This run uses the IHP SG13G2 PDK with a modified .lib file. The gates' delay, capacitance and power values were changed, so the results differ from those of the original IHP SG13G2. The other PDK files (.lef, .gds, wire RC) are unchanged.

===== src/rtl/quad_encoder_gen.sv =====
// Quadrature A/B step generator: queues signed step requests and plays each one
// out as a full four-edge Gray cycle at a programmable edge spacing.
module quad_encoder_gen #(
    parameter int p_DIV_WIDTH = 16,
    parameter int p_CNT_WIDTH = 8
) (
    input  logic                   CLK,
    input  logic                   RST,
    input  logic                   i_step,
    input  logic                   i_cw,
    input  logic [p_DIV_WIDTH-1:0] iv_div,
    output logic                   o_phase_a,
    output logic                   o_phase_b,
    output logic                   o_busy,
    output logic [p_CNT_WIDTH-1:0] ov_pending,
    output logic                   o_ovf
);

    localparam logic [0:0] ST_IDLE = 1'b0;
    localparam logic [0:0] ST_RUN  = 1'b1;

    localparam logic [p_DIV_WIDTH-1:0] c_div_one = p_DIV_WIDTH'(1);
    localparam logic signed [p_CNT_WIDTH:0] c_one  = (p_CNT_WIDTH+1)'(1);
    localparam logic signed [p_CNT_WIDTH:0] c_mone = '1;

    logic [0:0]             state_q, state_d;
    logic [p_DIV_WIDTH-1:0] timer_q, timer_d;
    logic [p_DIV_WIDTH-1:0] div_q, div_d;
    logic [1:0]             edge_q, edge_d;
    logic                   dir_q, dir_d;
    logic                   a_q, a_d;
    logic                   b_q, b_d;
    logic                   ovf_q, ovf_d;
    logic [p_CNT_WIDTH-1:0] pend_q, pend_d;

    logic                          start;
    logic signed [p_CNT_WIDTH:0]   pend_ext;
    logic signed [p_CNT_WIDTH:0]   req_ext;
    logic signed [p_CNT_WIDTH:0]   start_ext;
    logic signed [p_CNT_WIDTH:0]   sum_nreq;
    logic signed [p_CNT_WIDTH:0]   sum_req;

    // Pending counter: one guard bit detects leaving the signed range.
    always_comb begin
        start     = (state_q == ST_IDLE) && (pend_q != '0);
        pend_ext  = {pend_q[p_CNT_WIDTH-1], pend_q};
        req_ext   = '0;
        if (i_step) begin
            req_ext = i_cw ? c_one : c_mone;
        end
        start_ext = '0;
        if (start) begin
            start_ext = pend_q[p_CNT_WIDTH-1] ? c_mone : c_one;
        end
        sum_nreq  = pend_ext - start_ext;
        sum_req   = sum_nreq + req_ext;
        ovf_d     = 1'b0;
        pend_d    = sum_req[p_CNT_WIDTH-1:0];
        if (sum_req[p_CNT_WIDTH] != sum_req[p_CNT_WIDTH-1]) begin
            pend_d = sum_nreq[p_CNT_WIDTH-1:0];
            ovf_d  = 1'b1;
        end
    end

    always_comb begin
        state_d = state_q;
        timer_d = timer_q;
        div_d   = div_q;
        edge_d  = edge_q;
        dir_d   = dir_q;
        a_d     = a_q;
        b_d     = b_q;
        case (state_q)
            ST_IDLE: begin
                if (start) begin
                    state_d = ST_RUN;
                    dir_d   = ~pend_q[p_CNT_WIDTH-1];
                    div_d   = (iv_div == '0) ? c_div_one : iv_div;
                    timer_d = (iv_div == '0) ? c_div_one : iv_div;
                    edge_d  = 2'd0;
                end
            end
            ST_RUN: begin
                if (timer_q == c_div_one) begin
                    // Gray rotation; the fourth transition lands back on 00.
                    if (dir_q) begin
                        a_d = ~b_q;
                        b_d = a_q;
                    end else begin
                        a_d = b_q;
                        b_d = ~a_q;
                    end
                    timer_d = div_q;
                    edge_d  = edge_q + 2'd1;
                    if (edge_q == 2'd3) begin
                        state_d = ST_IDLE;
                    end
                end else begin
                    timer_d = timer_q - c_div_one;
                end
            end
            default: state_d = ST_IDLE;
        endcase
    end

    always_ff @(posedge CLK or posedge RST) begin
        if (RST) begin
            state_q <= ST_IDLE;
            timer_q <= '0;
            div_q   <= '0;
            edge_q  <= 2'd0;
            dir_q   <= 1'b0;
            a_q     <= 1'b0;
            b_q     <= 1'b0;
            ovf_q   <= 1'b0;
            pend_q  <= '0;
        end else begin
            state_q <= state_d;
            timer_q <= timer_d;
            div_q   <= div_d;
            edge_q  <= edge_d;
            dir_q   <= dir_d;
            a_q     <= a_d;
            b_q     <= b_d;
            ovf_q   <= ovf_d;
            pend_q  <= pend_d;
        end
    end

    assign o_phase_a  = a_q;
    assign o_phase_b  = b_q;
    assign o_busy     = (state_q == ST_RUN);
    assign ov_pending = pend_q;
    assign o_ovf      = ovf_q;

endmodule

===== config.mk =====
export PLATFORM = ihp-sg13g2
export DESIGN_NAME = quad_encoder_gen
export DESIGN_NICKNAME = d
export VERILOG_FILES = /design/src/rtl/quad_encoder_gen.sv
export SDC_FILE = /design/constraint.sdc
export NUM_CORES = 1
export LEC_CHECK = 0
export ABC_AREA = 1
export BUFFER_PORTS_ARGS = -buffer_cell sg13g2_buf_4
export CAP_MARGIN = 5
export CORE_MARGIN = 22
export CORE_UTILIZATION = 41
export CTS_CLUSTER_SIZE = 5
export DETAILED_ROUTE_END_ITERATION = 10
export HOLD_SLACK_MARGIN = 0.03
export LIB_FILES = /design/modified/sg13g2_stdcell_typ_1p20V_25C.lib
export SYNTH_ARGS = -nofsm -noshare
export SYNTH_HDL_FRONTEND = slang
export SYNTH_SLANG_ARGS = --single-unit

===== constraint.sdc =====
create_clock -name CLK -period 1.1 [get_ports CLK]
set_input_delay 0.055 -clock CLK [delete_from_list [all_inputs] [get_ports CLK]]
set_output_delay 0.055 -clock CLK [all_outputs]
set_load 0.05 [all_outputs]

===== ihp-sg13g2_excerpts/config.mk =====
# From ihp-sg13g2/config.mk (excerpt)
# A value set with ?= is a default, which the design's own settings replace.
export DONT_USE_CELLS += \
sg13g2_lgcp_1 \
sg13g2_sighold \
sg13g2_slgcp_1 \
sg13g2_dfrbp_2
export MIN_ROUTING_LAYER    ?= Metal2
export MAX_ROUTING_LAYER    ?= Metal5

===== ihp-sg13g2_excerpts/tech.lef =====
# From ihp-sg13g2/lef/sg13g2_tech.lef (excerpt)
LAYER Metal2
  TYPE ROUTING ;
  DIRECTION VERTICAL ;
  PITCH 0.48 ;
  WIDTH 0.20 ;
END Metal2
LAYER Metal3
  TYPE ROUTING ;
  DIRECTION HORIZONTAL ;
  PITCH 0.42 ;
  WIDTH 0.20 ;
END Metal3
LAYER Metal4
  TYPE ROUTING ;
  DIRECTION VERTICAL ;
  PITCH 0.48 ;
  WIDTH 0.20 ;
END Metal4
LAYER Metal5
  TYPE ROUTING ;
  DIRECTION HORIZONTAL ;
  PITCH 0.42 ;
  WIDTH 0.20 ;
END Metal5
# From ihp-sg13g2/lef/sg13g2_stdcell.lef (excerpt)
SITE CoreSite
  CLASS CORE ;
  SIZE 0.48 BY 3.78 ;
END CoreSite

===== ihp-sg13g2_excerpts/setRC.tcl =====
# From ihp-sg13g2/setRC.tcl (excerpt)
# Resistance in kohm and capacitance in pF, per um of wire. Final timing uses extracted values instead.
set_layer_rc -layer Metal2 -resistance 2.53519E-03 -capacitance 1.69121E-04
set_layer_rc -layer Metal3 -resistance 1.54329E-03 -capacitance 1.82832E-04
set_layer_rc -layer Metal4 -resistance 6.31424E-04 -capacitance 1.66454E-04
set_layer_rc -layer Metal5 -resistance 6.84051E-04 -capacitance 8.57431E-05
set_wire_rc -signal -resistance 2.07259E-03 -capacitance 1.73072E-04
set_wire_rc -clock -resistance 2.48603E-03 -capacitance 1.44812E-04

===== ihp-sg13g2_excerpts/modified/cells.lib =====
/* modified .lib: these are not the original PDK's values */
/* Excerpt of the modified library that the flow read. Cells: for some kinds of gate, the type with
   the most total area after synthesis of run 1. It also covers part of the worst setup path after
   synthesis of run 1. Delay tables are given for some arcs of that path, cut to the rows and
   columns near its slews and loads. Further tables are examples, with their first few index points
   only. Other cells, attributes and tables are omitted. */
/* /design/modified/sg13g2_stdcell_typ_1p20V_25C.lib (modified) */
library (sg13g2_stdcell_typ_1p20V_25C) {
  delay_model : table_lookup;
  capacitive_load_unit (1,pf);
  leakage_power_unit : "1pW";
  time_unit : "1ns";
  voltage_unit : "1V";
  nom_voltage : 1.2;
  power_lut_template (POWER_7x7ds1) {
    variable_1 : input_transition_time;
    variable_2 : total_output_net_capacitance;
  }
  lu_table_template (TIMING_DELAY_7x7ds1) {
    variable_1 : input_net_transition;
    variable_2 : total_output_net_capacitance;
  }
  power_lut_template (passive_POWER_7x1ds1) {
    variable_1 : input_transition_time;
  }
  cell (sg13g2_a21oi_1) {
    area : 9.072;
    cell_leakage_power : 57.2385;
    pin (Y) {
      direction : "output";
      function : "!((A1*A2)+B1)";
      max_capacitance : 0.3;
    }
    pin (A1) {
      direction : "input";
      capacitance : 0.00259197;
    }
    pin (A2) {
      direction : "input";
      capacitance : 0.00262256;
    }
    pin (B1) {
      direction : "input";
      capacitance : 0.00247533;
    }
  }
  cell (sg13g2_a21oi_2) {
    area : 14.5152;
    pin (Y) {
      direction : "output";
      function : "!((A1*A2)+B1)";
      max_capacitance : 0.6;
      timing () {
        related_pin : "A1";
        timing_sense : negative_unate;
        timing_type : combinational;
        cell_rise (TIMING_DELAY_7x7ds1) {
          index_1 ("0.0186, 0.0966, 0.174");
          index_2 ("0.001, 0.0468");
          values ( \
            "0.0379934, 0.158883", \
            "0.0598951, 0.187695", \
            "0.0714132, 0.211839" \
          );
        }
      }
    }
    pin (A1) {
      direction : "input";
      capacitance : 0.00499921;
    }
    pin (A2) {
      direction : "input";
      capacitance : 0.00522904;
    }
    pin (B1) {
      direction : "input";
      capacitance : 0.00485049;
    }
  }
  cell (sg13g2_and3_1) {
    area : 12.7008;
    cell_leakage_power : 107.063;
    pin (X) {
      direction : "output";
      function : "(A*B*C)";
      max_capacitance : 0.3;
      timing () {
        related_pin : "A";
        timing_sense : positive_unate;
        timing_type : combinational;
        cell_rise (TIMING_DELAY_7x7ds1) {
          index_1 ("0.0186, 0.0966, 0.174");
          index_2 ("0.001, 0.0234");
          values ( \
            "0.0934964, 0.172128", \
            "0.126568, 0.205731", \
            "0.150643, 0.231402" \
          );
        }
      }
    }
    pin (A) {
      direction : "input";
      capacitance : 0.00197786;
    }
    pin (B) {
      direction : "input";
      capacitance : 0.00196124;
    }
    pin (C) {
      direction : "input";
      capacitance : 0.00196753;
    }
  }
  cell (sg13g2_buf_1) {
    area : 7.2576;
    cell_leakage_power : 46.3331;
    pin (X) {
      direction : "output";
      function : "A";
      max_capacitance : 0.3;
    }
    pin (A) {
      direction : "input";
      capacitance : 0.00251236;
    }
  }
  cell (sg13g2_buf_4) {
    area : 14.5152;
    pin (X) {
      direction : "output";
      function : "A";
      max_capacitance : 1.2;
      timing () {
        related_pin : "A";
        timing_sense : positive_unate;
        timing_type : combinational;
        cell_fall (TIMING_DELAY_7x7ds1) {
          index_1 ("0.0186, 0.0966");
          index_2 ("0.001, 0.0936, 0.156");
          values ( \
            "0.0493312, 0.10005, 0.128027", \
            "0.0788776, 0.130393, 0.158494" \
          );
        }
      }
    }
    pin (A) {
      direction : "input";
      capacitance : 0.00410939;
    }
  }
  cell (sg13g2_dfrbpq_1) {
    area : 48.9888;
    cell_leakage_power : 306.31;
    pin (Q) {
      direction : "output";
      function : "IQ";
      max_capacitance : 0.3;
      timing () {
        related_pin : "CLK";
        timing_sense : non_unate;
        timing_type : rising_edge;
        cell_rise (TIMING_DELAY_7x7ds1) {
          index_1 ("0.0186, 0.0966");
          index_2 ("0.0648, 0.108");
          values ( \
            "0.218882, 0.296585", \
            "0.24352, 0.321274" \
          );
        }
      }
    }
    pin (CLK) {
      direction : "input";
      capacitance : 0.00207726;
      internal_power () {
        rise_power (passive_POWER_7x1ds1) {
          index_1 ("0.0186, 0.0966, 0.174");
          values ( \
            "0.00983165, 0.00948784, 0.00951134" \
          );
        }
      }
    }
    pin (D) {
      direction : "input";
      capacitance : 0.00106471;
    }
    pin (RESET_B) {
      direction : "input";
      capacitance : 0.00381499;
    }
    ff (IQ,IQN) {
      clear : "RESET_B'";
      clocked_on : "CLK";
      next_state : "D";
    }
  }
  cell (sg13g2_inv_1) {
    area : 5.4432;
    cell_leakage_power : 33.3917;
    pin (Y) {
      direction : "output";
      function : "!(A)";
      max_capacitance : 0.3;
      internal_power () {
        related_pin : "A";
        rise_power (POWER_7x7ds1) {
          index_1 ("0.0186, 0.0966");
          index_2 ("0.001, 0.0234");
          values ( \
            "0.00106286, 0.00136677", \
            "0.00106254, 0.0011976" \
          );
        }
      }
    }
    pin (A) {
      direction : "input";
      capacitance : 0.00266673;
    }
  }
  cell (sg13g2_inv_8) {
    area : 18.144;
    pin (Y) {
      direction : "output";
      function : "!(A)";
      max_capacitance : 2.4;
      timing () {
        related_pin : "A";
        timing_sense : negative_unate;
        timing_type : combinational;
        cell_fall (TIMING_DELAY_7x7ds1) {
          index_1 ("0.174, 0.3294");
          index_2 ("0.001, 0.1872");
          values ( \
            "0.0302014, 0.118429", \
            "0.0376128, 0.158037" \
          );
        }
      }
    }
    pin (A) {
      direction : "input";
      capacitance : 0.0208792;
    }
  }
  cell (sg13g2_mux2_1) {
    area : 18.144;
    cell_leakage_power : 147.803;
    pin (X) {
      direction : "output";
      function : "(!S*A0)+(S*A1)";
      max_capacitance : 0.3;
      timing () {
        related_pin : "A0";
        timing_sense : positive_unate;
        timing_type : combinational;
        cell_rise (TIMING_DELAY_7x7ds1) {
          index_1 ("0.0186, 0.0966");
          index_2 ("0.001, 0.0234");
          values ( \
            "0.0451022, 0.0854183", \
            "0.0653764, 0.105882" \
          );
        }
      }
    }
    pin (A0) {
      direction : "input";
      capacitance : 0.00236347;
    }
    pin (A1) {
      direction : "input";
      capacitance : 0.00245192;
    }
    pin (S) {
      direction : "input";
      capacitance : 0.00429276;
    }
  }
  cell (sg13g2_nand2_1) {
    area : 7.2576;
    cell_leakage_power : 48.7474;
    pin (Y) {
      direction : "output";
      function : "!(A*B)";
      max_capacitance : 0.3;
      internal_power () {
        related_pin : "B";
        rise_power (POWER_7x7ds1) {
          index_1 ("0.0186, 0.0966, 0.174");
          index_2 ("0.001, 0.0234, 0.039");
          values ( \
            "0.00161125, 0.00173311, 0.00171273", \
            "0.00148524, 0.00162067, 0.00162496", \
            "0.00158133, 0.00156973, 0.00160038" \
          );
        }
      }
    }
    pin (A) {
      direction : "input";
      capacitance : 0.0026262;
    }
    pin (B) {
      direction : "input";
      capacitance : 0.00271009;
    }
  }
  cell (sg13g2_nand2_2) {
    area : 10.8864;
    pin (Y) {
      direction : "output";
      function : "!(A*B)";
      max_capacitance : 0.6;
      timing () {
        related_pin : "A";
        timing_sense : negative_unate;
        timing_type : combinational;
        cell_rise (TIMING_DELAY_7x7ds1) {
          index_1 ("0.0186, 0.0966");
          index_2 ("0.001, 0.0468");
          values ( \
            "0.015538, 0.0658868", \
            "0.0296186, 0.0983075" \
          );
        }
      }
    }
    pin (A) {
      direction : "input";
      capacitance : 0.00508837;
    }
    pin (B) {
      direction : "input";
      capacitance : 0.00519895;
    }
  }
  cell (sg13g2_nand3_1) {
    area : 9.072;
    pin (Y) {
      direction : "output";
      function : "!(A*B*C)";
      max_capacitance : 0.3;
      timing () {
        related_pin : "A";
        timing_sense : negative_unate;
        timing_type : combinational;
        cell_fall (TIMING_DELAY_7x7ds1) {
          index_1 ("0.0186, 0.0966");
          index_2 ("0.001, 0.0234, 0.039");
          values ( \
            "0.0333865, 0.136985, 0.207713", \
            "0.0527597, 0.164982, 0.236112" \
          );
        }
      }
    }
    pin (A) {
      direction : "input";
      capacitance : 0.00262059;
    }
    pin (B) {
      direction : "input";
      capacitance : 0.00273864;
    }
    pin (C) {
      direction : "input";
      capacitance : 0.00271104;
    }
  }
  cell (sg13g2_nor2_1) {
    area : 7.2576;
    cell_leakage_power : 32.3402;
    pin (Y) {
      direction : "output";
      function : "!(A+B)";
      max_capacitance : 0.3;
      timing () {
        related_pin : "A";
        timing_sense : negative_unate;
        timing_type : combinational;
        cell_rise (TIMING_DELAY_7x7ds1) {
          index_1 ("0.0186, 0.0966");
          index_2 ("0.001, 0.0234");
          values ( \
            "0.0322999, 0.133146", \
            "0.0505202, 0.157111" \
          );
        }
      }
    }
    pin (A) {
      direction : "input";
      capacitance : 0.00255417;
    }
    pin (B) {
      direction : "input";
      capacitance : 0.00245201;
    }
  }
  cell (sg13g2_o21ai_1) {
    area : 9.072;
    cell_leakage_power : 93.7136;
    pin (Y) {
      direction : "output";
      function : "!((A1+A2)*B1)";
      max_capacitance : 0.3;
      timing () {
        related_pin : "A1";
        timing_sense : negative_unate;
        timing_type : combinational;
        cell_rise (TIMING_DELAY_7x7ds1) {
          index_1 ("0.0186, 0.0966, 0.174");
          index_2 ("0.001, 0.0234");
          values ( \
            "0.0661731, 0.221391", \
            "0.0943948, 0.253472", \
            "0.112745, 0.280927" \
          );
        }
      }
    }
    pin (A1) {
      direction : "input";
      capacitance : 0.0032704;
    }
    pin (A2) {
      direction : "input";
      capacitance : 0.00324038;
    }
    pin (B1) {
      direction : "input";
      capacitance : 0.00311334;
    }
  }
  cell (sg13g2_xor2_1) {
    area : 14.5152;
    cell_leakage_power : 81.3195;
    pin (X) {
      direction : "output";
      function : "(A^B)";
      max_capacitance : 0.3;
      timing () {
        related_pin : "A";
        timing_sense : non_unate;
        timing_type : combinational;
        cell_rise (TIMING_DELAY_7x7ds1) {
          index_1 ("0.0186, 0.0966");
          index_2 ("0.001, 0.0234, 0.039");
          values ( \
            "0.0587262, 0.190667, 0.281033", \
            "0.0873396, 0.223767, 0.314427" \
          );
        }
      }
    }
    pin (A) {
      direction : "input";
      capacitance : 0.00557291;
    }
    pin (B) {
      direction : "input";
      capacitance : 0.00498154;
    }
  }
}

# results with the modified .lib
* After elaboration in Yosys (flattened, before gate mapping)
Cells that the tools add are included.
** Operators by class
- Mux-type cells :: 19
- $add $sub $neg :: 4
- Bitwise operators :: 4
- Eq/ne operators :: 5
- Reductions and logical operators :: 6
** Operators by type and width (number)
- 16-bit two-way mux :: 3
- 9-bit two-way mux :: 4
- 16-bit case mux with 2 select lines :: 1
- 16-bit by 1-bit equality test with 1-bit output, second input constant :: 1
- 16-bit logical NOT :: 1
- 16-bit by 1-bit subtractor with 16-bit output, second input constant :: 1
- 9-bit adder :: 1
- 8-bit by 9-bit subtractor with 9-bit output :: 1
- 8-bit two-way mux :: 1
- 8-bit nonzero test :: 1
- 1-bit two-way mux :: 6
- 2-bit AND reduction :: 3
- 2-bit two-way mux :: 2
- 1-bit inverter :: 4
- 2-bit case mux with 2 select lines :: 1
- 2-bit by 1-bit adder with 2-bit output, second input constant :: 1
- 2-bit equality test, second input constant :: 1
- 2-bit by 1-bit inequality test with 1-bit output, second input constant :: 1
- 2-bit inequality test, second input constant :: 1
- 1-bit case mux with 2 select lines :: 1
- 1-bit logical AND :: 1
- 1-bit inequality test :: 1
** Word-level totals
- Bits in registers :: 47
- Output and inout port bits :: 12
- Logic and storage cells :: 47

* Logic depth before layout (Yosys ltp)
Gate-level depths: netlist of run 1.
- Depth in word-level cells :: 7
- Depth in mapped cells :: 25
- Depth with buffers taken out :: 25

* Worst setup path after synthesis of run 1
Ideal clock, no wire load.
- Path type :: register to register
- Start :: register state_q, in the netlist o_busy
- End :: register pend_q[1], in the netlist ov_pending[1]
- Data arrival time :: 1.164 ns
- Clock period less this slack :: 1.240 ns
- Path buffers :: 1
- Cell stages (with the launch flop) :: 25
- Setup slack :: -0.140 ns
- Required time :: 1.024 ns
- Cell sequence :: dfrbpq_1 inv_8 nand2_2 inv_2 nand2_1 nand2_2 inv_2 nand2_2 nand2_1 nand2_1 a21oi_2 inv_1 nand2_1 nand2_1 nand2_1 nand2_1 nand2_1 nand2_1 nand2_1 nand2_1 nand2_2 nand3_1 buf_4 nand2_2 nand2_1
** Between the ends
- Cells in the longest elaborated chain, start to end :: 7
** RTL lines
- start, declared :: RTL line 26 : logic [0:0] state_q, state_d;
- start signal, assigned :: RTL line 118 : state_q <= state_d;
- 1-bit inverter (no line) (*)
- 1-bit logical AND (*) :: RTL line 45 : start = (state_q == ST_IDLE) && (pend_q != '0);
- 9-bit two-way mux (*) :: RTL line 52 : if (start) begin
- 8-bit by 9-bit subtractor with 9-bit output (*) :: RTL line 55 : sum_nreq = pend_ext - start_ext;
- 9-bit adder :: RTL line 56 : sum_req = sum_nreq + req_ext;
- 1-bit inequality test :: RTL line 59 : if (sum_req[p_CNT_WIDTH] != sum_req[p_CNT_WIDTH-1]) begin
- 8-bit two-way mux (*) :: RTL line 59
- via pend_d[1] :: RTL line 34 : logic [p_CNT_WIDTH-1:0] pend_q, pend_d;
- end signal, assigned :: RTL line 126 : pend_q <= pend_d;
- end, declared :: RTL line 34
Mark *: on every way through the listed nets, which the timed path passes. The rest lies on a longest branch.
A chain may end at the register's enable or synchronous reset.

* Worst setup path after layout of run 1
- Start :: register state_q, in the netlist o_busy
- End :: register pend_q[0], in the netlist ov_pending[0]
The elaborated chain is that of the path after synthesis.

* Cells and area after synthesis of run 1, for the excerpt's cell types
** Instances and area
- dfrbpq_1 :: number 47, area of all instances 2302.5 sq um
- nand2_1 :: number 76, area of all instances 551.6 sq um
- inv_1 :: number 61, area of all instances 332.0 sq um
- nor2_1 :: number 42, area of all instances 304.8 sq um
- nand3_1 :: number 32, area of all instances 290.3 sq um
- o21ai_1 :: number 28, area of all instances 254.0 sq um
- a21oi_1 :: number 18, area of all instances 163.3 sq um
- nand2_2 :: number 14, area of all instances 152.4 sq um
- xor2_1 :: number 8, area of all instances 116.1 sq um
- buf_1 :: number 8, area of all instances 58.1 sq um
- mux2_1 :: number 2, area of all instances 36.3 sq um
- and3_1 :: number 2, area of all instances 25.4 sq um
- inv_8 :: number 1, area of all instances 18.1 sq um
- a21oi_2 :: number 1, area of all instances 14.5 sq um
- buf_4 :: number 1, area of all instances 14.5 sq um
- other types (13) :: number 50, area of all instances 560.5 sq um
- total :: number 391, area of all instances 5194.4 sq um

* Worst setup path after synthesis of run 1, arc by arc
Ideal clock, no wire load.
** Start of the path
- Path type :: register to register
- Clock arrival at the launching flip-flop :: 0.0000 ns
** Arc by arc
- dfrbpq_1 :: timing arc CLK -> Q, edges rise -> rise, input transition 0.0000 ns, fanout 7, load 0.0846 pF, arc delay 0.2486 ns
- inv_8 :: timing arc A -> Y, edges rise -> fall, input transition 0.2265 ns, fanout 7, load 0.0198 pF, arc delay 0.0427 ns
- nand2_2 :: timing arc A -> Y, edges fall -> rise, input transition 0.0330 ns, fanout 10, load 0.0395 pF, arc delay 0.0633 ns
- inv_2 :: timing arc A -> Y, edges rise -> fall, input transition 0.0828 ns, fanout 3, load 0.0074 pF, arc delay 0.0328 ns
- nand2_1 :: timing arc A -> Y, edges fall -> rise, input transition 0.0223 ns, fanout 1, load 0.0052 pF, arc delay 0.0272 ns
- nand2_2 :: timing arc A -> Y, edges rise -> fall, input transition 0.0278 ns, fanout 2, load 0.0078 pF, arc delay 0.0347 ns
- inv_2 :: timing arc A -> Y, edges fall -> rise, input transition 0.0291 ns, fanout 1, load 0.0054 pF, arc delay 0.0209 ns
- nand2_2 :: timing arc B -> Y, edges rise -> fall, input transition 0.0161 ns, fanout 4, load 0.0128 pF, arc delay 0.0443 ns
- nand2_1 :: timing arc A -> Y, edges fall -> rise, input transition 0.0391 ns, fanout 2, load 0.0052 pF, arc delay 0.0314 ns
- nand2_1 :: timing arc A -> Y, edges rise -> fall, input transition 0.0291 ns, fanout 2, load 0.0077 pF, arc delay 0.0472 ns
- a21oi_2 :: timing arc A1 -> Y, edges fall -> rise, input transition 0.0451 ns, fanout 2, load 0.0082 pF, arc delay 0.0648 ns
- inv_1 :: timing arc A -> Y, edges rise -> fall, input transition 0.0548 ns, fanout 1, load 0.0026 pF, arc delay 0.0262 ns
- nand2_1 :: timing arc B -> Y, edges fall -> rise, input transition 0.0170 ns, fanout 1, load 0.0027 pF, arc delay 0.0233 ns
- nand2_1 :: timing arc A -> Y, edges rise -> fall, input transition 0.0198 ns, fanout 2, load 0.0075 pF, arc delay 0.0439 ns
- nand2_1 :: timing arc A -> Y, edges fall -> rise, input transition 0.0418 ns, fanout 1, load 0.0027 pF, arc delay 0.0260 ns
- nand2_1 :: timing arc A -> Y, edges rise -> fall, input transition 0.0225 ns, fanout 2, load 0.0075 pF, arc delay 0.0447 ns
- nand2_1 :: timing arc A -> Y, edges fall -> rise, input transition 0.0418 ns, fanout 1, load 0.0027 pF, arc delay 0.0260 ns
- nand2_1 :: timing arc A -> Y, edges rise -> fall, input transition 0.0224 ns, fanout 2, load 0.0075 pF, arc delay 0.0447 ns
- nand2_1 :: timing arc A -> Y, edges fall -> rise, input transition 0.0415 ns, fanout 1, load 0.0027 pF, arc delay 0.0259 ns
- nand2_1 :: timing arc A -> Y, edges rise -> fall, input transition 0.0203 ns, fanout 2, load 0.0074 pF, arc delay 0.0438 ns
- nand2_2 :: timing arc A -> Y, edges fall -> rise, input transition 0.0418 ns, fanout 3, load 0.0080 pF, arc delay 0.0283 ns
- nand3_1 :: timing arc A -> Y, edges rise -> fall, input transition 0.0299 ns, fanout 1, load 0.0039 pF, arc delay 0.0499 ns
- buf_4 :: timing arc A -> X, edges fall -> fall, input transition 0.0451 ns, fanout 8, load 0.0376 pF, arc delay 0.0795 ns
- nand2_2 :: timing arc A -> Y, edges fall -> rise, input transition 0.0345 ns, fanout 1, load 0.0027 pF, arc delay 0.0204 ns
- nand2_1 :: timing arc A -> Y, edges rise -> fall, input transition 0.0198 ns, fanout 1, load 0.0011 pF, arc delay 0.0234 ns
** End of the path
- Data arrival time :: 1.1639 ns
- Required time :: 1.0242 ns
- Setup slack :: -0.1397 ns

# results with the modified .lib
==> results of run 1 <==
==> timing repair <==
action,4_1_cts,5_1_grt
endpoints found under the hold margin,19,0
gates resized for setup,11,21
hold buffers,14,0
pin swaps,4,18
setup buffers,4,5
endpoints found under the setup margin,11,12
==> final cells by class <==
class | count | area, sq um | share of cell area (%)
timing repair buffer | 141 | 1400 | 20.4
inverter | 64 | 377 | 5.51
multi-input combinational | 271 | 2570 | 37.6
sequential | 47 | 2320 | 33.8
clock buffer | 16 | 181 | 2.65
==> kinds of logic after synthesis <==
group	Yosys count
and+or+nand+nor	197
DFF	47
buffers and inverters	73
muxes	2
AOI/OAI and AO/OA	57
xor gates and xnor gates	15
==> worst max-delay path, cell delays in order, from the launching register on <==
cell	delay (ps)
dfrbpq_2	130
inv_8	20
nand2_2	80
nand2_2	50
nand2_2	40
inv_2	20
nand2_2	60
nand2_2	30
nand3_1	120
nand3_1	70
nand2_1	50
nand2_2	30
nand3_1	60
nor2b_2	80
nand2_2	20
nand2_2	40
nand2_2	30
nand3_1	80
buf_8	80
nand2_2	20
nand2_1	30
==> cells in the final DEF (no fill, tap or decap), types with 7 or more instances in the layout <==
cell,Yosys,layout
inv_1,61,54
nor2_1,42,32
nand2_2,14,34
buf_1,8,98
a21oi_1,18,18
buf_4,1,40
dfrbpq_2,0,9
dfrbpq_1,47,38
xnor2_1,7,7
xor2_1,8,8
dlygate4sd3_1,0,14
nor4_1,7,7
nand4_1,7,7
nand2_1,76,56
nand3_1,32,32
nor2_2,3,13
inv_2,2,9
o21ai_1,28,28
==> path summary, 6_finish.rpt <==
check	start	endpoint	slack [ps]
max	o_busy	ov_pending[0]	-110
min in group CLK	iv_div[12]	div_q[12]	70
max reg2reg	o_busy	ov_pending[0]	-110
max in group asynchronous	RST	timer_q[4]	710
min reg2reg	div_q[10]	div_q[10]	190
min	RST	o_ovf	50
==> metrics by stage <==
stage                     cell area, sq um  utilization [%]  std cells
after floorplan                       5230                -        391
after global placement                6270             50.9        500
after detailed placement              6270             50.9        500
after CTS                             6750             54.8        534
after global routing                  6850             55.6        539
final                                 6850             55.6        539
==> registers in the layout, indices dropped and copies added, names as in the netlist <==
name and cells:
o_busy 1, timer_q 16, div_q 16, edge_q 2
ov_pending 8, o_phase_a 1, o_ovf 1, dir_q 1
o_phase_b 1
==> report_power, final <==
group	switching (uW)	total, uW	internal, uW
sequential	157	2730	2570
clock	341	758	417
combinational	1440	2550	1110
==> per-layer routing <==
layer	global-route usage, %	vias up	routed length, um
Metal5	0	-	0
Metal4	0	0	337
Metal3	8.57	55	4130
Metal2	16.7	1239	5990
Metal1	-	1594	-
==> results.ini, run 1 <==
[status]
outcome = finished, violations left
violations_in_the_final_reports = negative setup slack

[timing]
setup_total_negative_slack_ps = -932
tcrit_tclk_final_pct = 110
finalCriticalPeriod_ps = 1210
drv_slew = 0
max_slew.worst_pin.slew_ps = 158
finalWorstSetupSlack_ps = -108
setup_viol = 10
worst_clock_skew_ps = 6.37
hold_ws_ps = 52.1
max_clock_freq_mhz = 828
number_of_max_fanout_violations_in_the_final_report = 0
finalHoldViolCount = 0
relSlewSlack_pct = 93.7
setup_repair_after_global_routing_missed_its_margin = yes

[worst_setup_path]
timing.critical_path.to_type = flip-flop
startpoint_class = flip-flop
timing.critical_path.required_ps = 1200
path_max_fanout = 8
critPathArrivalTime_ps = 1310
worst-r2r-cell-count = 20
worst-setup-path-type = reg2reg

[floorplan]
num_rows = 29
initial_utilization_pct = 42.2
io_pins = 32
die-area_sq_um = 24500
dieWidth_um = 157
floorplan.tapcells = 0
area_of_the_core_region_sq_um = 12300
die_height_um = 157

[cells_and_area]
syn_to_final_growth_pct = 31.9
drive_above_1_share_pct = 21.3
final_nets = 554
layout.filler_cells = 718
antenna_cells_inserted = 0

[placed_design]
dp_wirelength_mm = 8.41
gp_routability_congestion = 0.491
io_buffers = 31
place_ws_ps = -118

[cts]
clock_insertion_delay_at_the_later_pin_of_the_skew_report_ps = 180
clock-sinks = 47
cts_buffer_depth = 2
clk_pin_slew_worst_paths_ps = 30
cts_root_buffer = buf_4
cts_buffers = 9
tritoncts = done
htreeDepth = 3

[logic_synthesis]
total_of_warnings_raised_by_yosys = 1
cell_type_with_the_largest_total_area_after_synthesis = dfrbpq_1
simple_logic_cell_fraction_of_the_synthesized_area_pct = 31.6
synth_top_flop_cell = dfrbpq_1
synth_cell_type_count = 28
yosys-top-cells-count = 76 x nand2_1, 61 x inv_1, 47 x dfrbpq_1
post_synth_main_area_contributors = dfrbpq_1 44%, nand2_1 11%, inv_1 6.4%
xor_xnor_share_of_the_synthesized_area_pct = 4.19
complex_gate_fraction_of_the_synthesized_area_pct = 10.7
syn-cell-area_sq_um = 5190
syn_nets = 411
synth_mux_area_share_pct = 0.699
share_of_yosys_cell_area_claimed_by_the_top_area_cell_type_pct = 44.3
synth_comb_area_leader = simple AND/OR/NAND/NOR gates
post-synth-top-count-cell = nand2_1
synth_sequential_area_ratio_pct = 44.3
avgSynthCellArea_sq_um = 13.3
synth_cells = 391
synth_seq_cells = 47

[power]
leakage_power_uw = 0.156
power.ir.vdd_worst_uv = 8470
pwr_density_cell_nw_per_um2 = 880
post-layout-total-power_uw = 6030

[grt]
grt_start_max_net_pins = 9
number_of_antenna_violations_at_the_first_check_in_global_routing = 0
first_pass_grt_wire_length_mm = 17.0
grt.total_usage_pct = 6.06
final_global_route_overflow_total = 0
grt_pass1_vias = 2825

[routing]
drt-wirelength-per-cell_um = 19.4
antenna_violating_nets_post_route = 0
route.detailed.drc = 0
detailroute.via_count = 2888
detailed_route_vias_per_instance = 5.36
detailedRoute.firstIterationViolations = 99
drtPass1Iterations = 5
postRouteWirelength_mm = 10.5

[worst_hold_path]
min_path_type = in2async

[flow_run]
max_cap_violations = 0

Power figures use the tool's default switching activity.
==> run 2, diff against run 1 <==
--- a/config.mk
+++ b/config.mk
@@ -5,7 +5,6 @@
 export SDC_FILE = /design/constraint.sdc
 export NUM_CORES = 1
 export LEC_CHECK = 0
-export ABC_AREA = 1
 export BUFFER_PORTS_ARGS = -buffer_cell sg13g2_buf_4
 export CAP_MARGIN = 5
 export CORE_MARGIN = 22
# results with the modified .lib
==> results.ini, run 2 <==
[logic_synthesis]
syn_nets = 358  ; -13%
share_of_yosys_cell_area_claimed_by_the_top_area_cell_type_pct = 44.0  ; -0.31 points
avgSynthCellArea_sq_um = 15.5  ; +16%
synth_top_flop_cell = dfrbpq_1
yosys-top-cells-count = 47 x dfrbpq_1, 33 x nor2_1, 31 x a21oi_1, 31 x nand2_1, 27 x o21ai_1
total_of_warnings_raised_by_yosys = 1  ; unchanged
synth_cell_type_count = 34  ; +21%
synth_sequential_area_ratio_pct = 44.0  ; -0.31 points
post-synth-top-count-cell = dfrbpq_1
syn-cell-area_sq_um = 5230  ; +0.70%
synth_seq_cells = 47  ; unchanged
synth_cells = 338  ; -14%
cell_type_with_the_largest_total_area_after_synthesis = dfrbpq_1
post_synth_main_area_contributors = dfrbpq_1 44%, mux2_1 6.6%, a21oi_1 5.4%

[grt]
first_pass_grt_wire_length_mm = 17.1  ; +0.72%
grt.total_usage_pct = 6.10  ; +0.037 points
grt_start_max_net_pins = 9  ; unchanged
grt_pass1_vias = 2831  ; +0.21%
number_of_antenna_violations_at_the_first_check_in_global_routing = 0  ; unchanged
final_global_route_overflow_total = 0  ; unchanged

[floorplan]
die-area_sq_um = 24600  ; +0.50%
dieWidth_um = 157  ; +0.25%
initial_utilization_pct = 42.3  ; +0.11 points
io_pins = 32  ; unchanged
die_height_um = 157  ; +0.25%
area_of_the_core_region_sq_um = 12400  ; +0.43%
floorplan.tapcells = 0  ; unchanged
num_rows = 29  ; unchanged

[timing]
tcrit_tclk_final_pct = 103  ; -7.0 points
hold_ws_ps = 60.9  ; +8.84 ps
finalCriticalPeriod_ps = 1130  ; -77.1 ps
setup_repair_after_global_routing_missed_its_margin = yes
setup_total_negative_slack_ps = -163  ; +769 ps
drv_slew = 0  ; unchanged
finalHoldViolCount = 0  ; unchanged
setup_viol = 8  ; -2
number_of_max_fanout_violations_in_the_final_report = 0  ; unchanged
max_clock_freq_mhz = 884  ; +6.8%
relSlewSlack_pct = 90.8  ; -2.9 points
max_slew.worst_pin.slew_ps = 231  ; +73.4 ps
worst_clock_skew_ps = 4.41  ; -1.97 ps
finalWorstSetupSlack_ps = -31.3  ; +77.1 ps

[routing]
metal3RoutedLength_mm = 4.57  ; +11%
antenna_violating_nets_post_route = 0  ; unchanged
metal4_length_um = 257  ; -24%
drt-wirelength-per-cell_um = 23.3  ; +20%
postRouteWirelength_mm = 10.8  ; +2.9%
detail_route.wirelength.metal2_mm = 5.94  ; -0.87%
detailed_route_vias_per_instance = 6.10  ; +14%
route.detailed.drc = 0  ; unchanged
detailroute.via_count = 2819  ; -2.4%
dr.max_layer_used = Metal4
detailedRoute.firstIterationViolations = 175  ; +77%
drtPass1Iterations = 4  ; -1

[power]
power.ir.vdd_worst_uv = 9390  ; +11%
leakage_power_uw = 0.161  ; +3.2%
pwr_density_cell_nw_per_um2 = 754  ; -14%
switching_power_uw = 1410  ; -27%
power.share.combinational_pct = 33.0  ; -9.2 points
power_switching_share_pct = 28.0  ; -4.0 points
power.internal_uw = 3620  ; -12%
p_clk_share_pct = 15.1  ; +2.5 points
power.share.sequential_pct = 51.8  ; +6.6 points
post-layout-total-power_uw = 5030  ; -17%

[cells_and_area]
final_nets = 477  ; -14%
stdcell_area_sq_um = 6670  ; -2.7%
layout.cells.most_common_list = 69 x buf_1, 43 x buf_4, 42 x dfrbpq_1
layout.cells.non_filler = 462  ; -14%
syn_to_final_growth_pct = 27.4
drive_above_1_share_pct = 16.5  ; -4.9 points
antenna_cells_inserted = 0  ; unchanged
layout.cells.most_common = buf_1

[cts]
clk_pin_slew_worst_paths_ps = 30  ; about the same
cts_buffer_depth = 2  ; unchanged
clock-sinks = 47  ; unchanged
cts_buffers = 9  ; unchanged
cts_root_buffer = buf_4
tritoncts = done
clock_insertion_delay_at_the_later_pin_of_the_skew_report_ps = 180  ; about the same
htreeDepth = 3  ; unchanged

[placed_design]
post_dp_cell_area_sq_um = 6120  ; -2.4%
io_buffers = 31  ; unchanged
placed_cells = 422  ; -16%
dp_wirelength_mm = 8.26  ; -1.8%
gp_routability_congestion = 0.482  ; -1.9%

[worst_setup_path]
worst-setup-path-type = reg2reg
critical_path.reg2reg.endpoint = ov_pending[6]
critPathArrivalTime_ps = 1240  ; -70 ps
crit_path_start = ov_pending[7]
path_max_fanout = 4  ; -4
regToRegStartpoint = ov_pending[7]
setup.reg_to_reg.worst_slack_ps = -30  ; +80 ps
timing.critical_path.required_ps = 1200  ; about the same
worst-r2r-cell-count = 8  ; -60%
timing.critical_path.to_type = flip-flop
setup.worst_path.end = ov_pending[6]
startpoint_class = flip-flop

[status]
violations_in_the_final_reports = negative setup slack
outcome = finished, violations left

[worst_hold_path]
min_path_type = in2async

[flow_run]
max_cap_violations = 0  ; unchanged

==> run 2: cell count changes in the layout (fill, tap and decap cells not counted), moves of 13 or more <==
cell	change
nand2_2	-34
nand2_1	-25
a21oi_1	+13
buf_1	-29
mux2_1	+17
and2_1	+14
nand3_1	-16
inv_1	-40
==> run 2: worst min-delay path by stage <==
stage / endpoint / slack [ps] / from / depth (start not counted)
after floorplan: div_q[10] / 130 / iv_div[10] / 1
after global placement: div_q[4] / 180 / iv_div[4] / 2
after detailed placement: div_q[13] / 180 / iv_div[13] / 2
after CTS: div_q[2] / 60 / RST / 2
after global routing: div_q[2] / 60 / RST / 2
final: div_q[2] / 60 / RST / 2
==> run 2: critical path: stages (launching register included) <==
cell and delay (ps):
dfrbpq_2 140, and4_2 220, buf_1 70, buf_1 50, nand3_1 80, a221oi_1 170
and2_1 140, or3_1 50, and4_1 130
==> run 2: metrics by stage <==
stage                     utilization [%]  setup slack (ps)
after detailed placement             49.5             -24.5
after global routing                 53.9             -94.7
final                                53.9             -31.3
after global placement               49.5              7.74
after floorplan                         -             -42.2
after CTS                            53.2             -15.0
==> run 2: cell families (layout without fill, tap and decap cells) <==
family	after synthesis	after routing	synth area share [%]
simple gates	154	154	27.3
compound gates	74	74	13.8
flops	47	47	44.0
buf+inv	28	152	3.82
mux	19	19	6.59
xor+xnor	16	16	4.44
==> run 2: timing repair <==
| action | CTS | global route |
|---|---|---|
| pin swaps | 4 | 8 |
| gates cloned | 0 | 0 |
| setup endpoints to repair | 8 | 33 |
| setup buffers | 4 | 6 |
| hold endpoints to repair | 19 | 0 |
| hold buffers | 15 | 0 |
| gates resized for setup | 1 | 9 |
==> run 2: metal layers <==
metal,track usage (%),up-vias
Metal2,16.2,1280
Metal5,0,-
Metal4,0,0
Metal1,-,1482
Metal3,9.05,57
==> run 2: power groups by stage <==
stage	clock network, uW	registers, uW	logic (uW)
finish	761	2610	1660
global route	835	2630	1810
CTS	783	2600	1640
detailed placement	0	2620	1570
global placement	0	2610	1560
floorplan	0	2770	709
==> run 2: cell type report <==
cell class	instances	area (sq um)
fill	716	5700
multi-input combinational	263	2770
sequential	47	2310
timing repair buffer	122	1330
clock buffer	16	181
inverter	14	76.2
==> run 3, diff against run 2 <==
==> constraint.sdc (replaced) <==
create_clock -name CLK -period 1.35 [get_ports CLK]
set_input_delay 0.0675 -clock CLK [delete_from_list [all_inputs] [get_ports CLK]]
set_output_delay 0.0675 -clock CLK [all_outputs]
set_load 0.05 [all_outputs]
# results with the modified .lib
==> results.ini, run 3 (synthesis gave the netlist of run 2 again) <==
[status]
outcome = complete, no violations

[power]
leakage_power_uw = 0.170  ; +5.7%
pwr_density_cell_nw_per_um2 = 617  ; -18%
power.ir.vdd_worst_uv = 8520  ; -9.3%

[timing]
setup_total_negative_slack_ps = 0  ; +163 ps
max_slew.worst_pin.slew_ps = 278  ; +46.6 ps
tcrit_tclk_final_pct = 91.6  ; -11 points
finalHoldViolCount = 0  ; unchanged
finalWorstSetupSlack_ps = 113  ; +145 ps
drv_slew = 0  ; unchanged
setup_viol = 0  ; -8
max_clock_freq_mhz = 809  ; -8.5%
setup_repair_after_global_routing_missed_its_margin = no
worst_clock_skew_ps = 4.71  ; +0.307 ps
relSlewSlack_pct = 88.9  ; -1.9 points
finalCriticalPeriod_ps = 1240  ; +105 ps
number_of_max_fanout_violations_in_the_final_report = 0  ; unchanged

[cells_and_area]
antenna_cells_inserted = 0  ; unchanged
layout.cells.most_common = dfrbpq_1
final_util_pct = 49.9  ; -4.0 points
syn_to_final_growth_pct = 17.9
final_nets = 434  ; -9.0%
drive_above_1_share_pct = 12.8  ; -3.6 points
layout.filler_cells = 744  ; +3.9%
layout.cells.most_common_list = 47 x dfrbpq_1, 40 x buf_4, 35 x buf_1

[grt]
grt_start_max_net_pins = 9  ; unchanged
final_global_route_overflow_total = 0  ; unchanged
grt_pass1_vias = 2724  ; -3.8%
first_pass_grt_wire_length_mm = 16.1  ; -6.1%
grt.total_usage_pct = 5.72  ; -0.37 points
number_of_antenna_violations_at_the_first_check_in_global_routing = 0  ; unchanged

[routing]
detailroute.via_count = 2582  ; -8.4%
postRouteWirelength_mm = 9.76  ; -9.3%
detailed_route_vias_per_instance = 6.25  ; +2.5%
drtPass1Iterations = 4  ; unchanged
antenna_violating_nets_post_route = 0  ; unchanged
detail_route.wirelength.metal2_mm = 5.11  ; -14%
metal3RoutedLength_mm = 4.46  ; -2.4%
drt-wirelength-per-cell_um = 23.6  ; +1.4%
detailedRoute.firstIterationViolations = 151  ; -14%
route.detailed.drc = 0  ; unchanged
metal4_length_um = 195  ; -24%

[floorplan]
io_pins = 32  ; unchanged
initial_utilization_pct = 42.3  ; unchanged
dieWidth_um = 157  ; unchanged
num_rows = 29  ; unchanged
die_height_um = 157  ; unchanged
floorplan.tapcells = 0  ; unchanged
area_of_the_core_region_sq_um = 12400  ; unchanged
die-area_sq_um = 24600  ; unchanged

[placed_design]
place_ws_ps = 111  ; +136 ps
gp_routability_congestion = 0.474  ; -1.7%
dp_wirelength_mm = 7.71  ; -6.7%
io_buffers = 31  ; unchanged

[worst_hold_path]
min_path_type = in2reg

[cts]
clock-sinks = 47  ; unchanged
tritoncts = done
htreeDepth = 3  ; unchanged
clk_pin_slew_worst_paths_ps = 30  ; about the same
cts_root_buffer = buf_4
cts_buffer_depth = 2  ; unchanged
cts_buffers = 9  ; unchanged
clock_insertion_delay_at_the_later_pin_of_the_skew_report_ps = 180  ; about the same

[worst_setup_path]
timing.critical_path.required_ps = 1440  ; +240 ps
path_max_fanout = 7  ; +3
timing.critical_path.buf_inv = 2  ; unchanged
path_delay_family = simple AND/OR/NAND/NOR gates
worst_path_largest_cell_delay_ps = 170  ; -50 ps
standard_cell_with_the_maximum_stage_delay_on_the_critical_path = and2_2
timing.critical_path.to_type = flip-flop
worst-setup-path-type = reg2reg
crit_path_cell_trace = buf_1, xor2_1, o21ai_1, nand4_1, nor4_2, and2_2, nand4_1, buf_1, o21ai_1
startpoint_class = flip-flop
critPathArrivalTime_ps = 1330  ; +90 ps

[flow_run]
max_cap_violations = 0  ; unchanged

==> run 3: cell type report <==
| type | count | area [sq um] | area share, % |
|---|---|---|---|
| inverters | 14 | 76.2 | 1.24 |
| repair buffers | 79 | 918 | 14.9 |
| flip-flops and latches | 47 | 2300 | 37.3 |
| clock buffers | 10 | 138 | 2.24 |
| multi-input cells | 263 | 2730 | 44.3 |
==> run 3: path summary, 6_finish.rpt <==
check / cells past startpoint / from / slack [ps] / to
setup / recovery: 9 / ov_pending[7] / 110 / ov_pending[2]
hold / removal: 3 / iv_div[1] / 40 / timer_q[1]
setup reg to reg: 9 / ov_pending[7] / 110 / ov_pending[2]
hold reg to reg: 1 / div_q[8] / 190 / div_q[8]
max in group asynchronous: 4 / RST / 920 / timer_q[15]
min in group asynchronous: 2 / RST / 80 / o_phase_b
==> run 3: metrics by stage <==
step	area, sq um	power (uW)	instances	hold WS (ps)
floorplan	5230	2830	338	143
global placement	5810	3200	389	186
detailed placement	5810	3200	389	187
CTS	6160	3780	412	31.5
global route	6170	4030	413	31.0
finish	6170	3810	413	37.0
==> run 3: layer usage <==
metal / track usage (%) / part of all wire (%)
Metal5: 0 / 0
Metal4: 0 / 2.0
Metal3: 9.39 / 46
Metal2: 14.0 / 52
==> run 3: where the power goes <==
| part | total (uW) | switching (uW) | internal [uW] |
|---|---|---|---|
| clock | 538 | 254 | 283 |
| sequential | 2130 | 162 | 1970 |
| combinational | 1140 | 638 | 500 |
| total | 3810 | 1050 | 2750 |
==> run 3: worst register-to-register path, stage by stage, from the launching register on <==
cell,delay (ps)
dfrbpq_1,150
buf_1,110
xor2_1,120
o21ai_1,90
nand4_1,150
nor4_2,130
and2_2,170
nand4_1,80
buf_1,110
o21ai_1,50
==> run 3: what timing repair did <==
item | 4_1_cts | 5_1_grt
resized for setup | 0 | 1
setup buffers | 0 | 1
hold buffers | 13 | 0
endpoints found under the hold margin | 14 | 0
endpoints found under the setup margin | 0 | 7
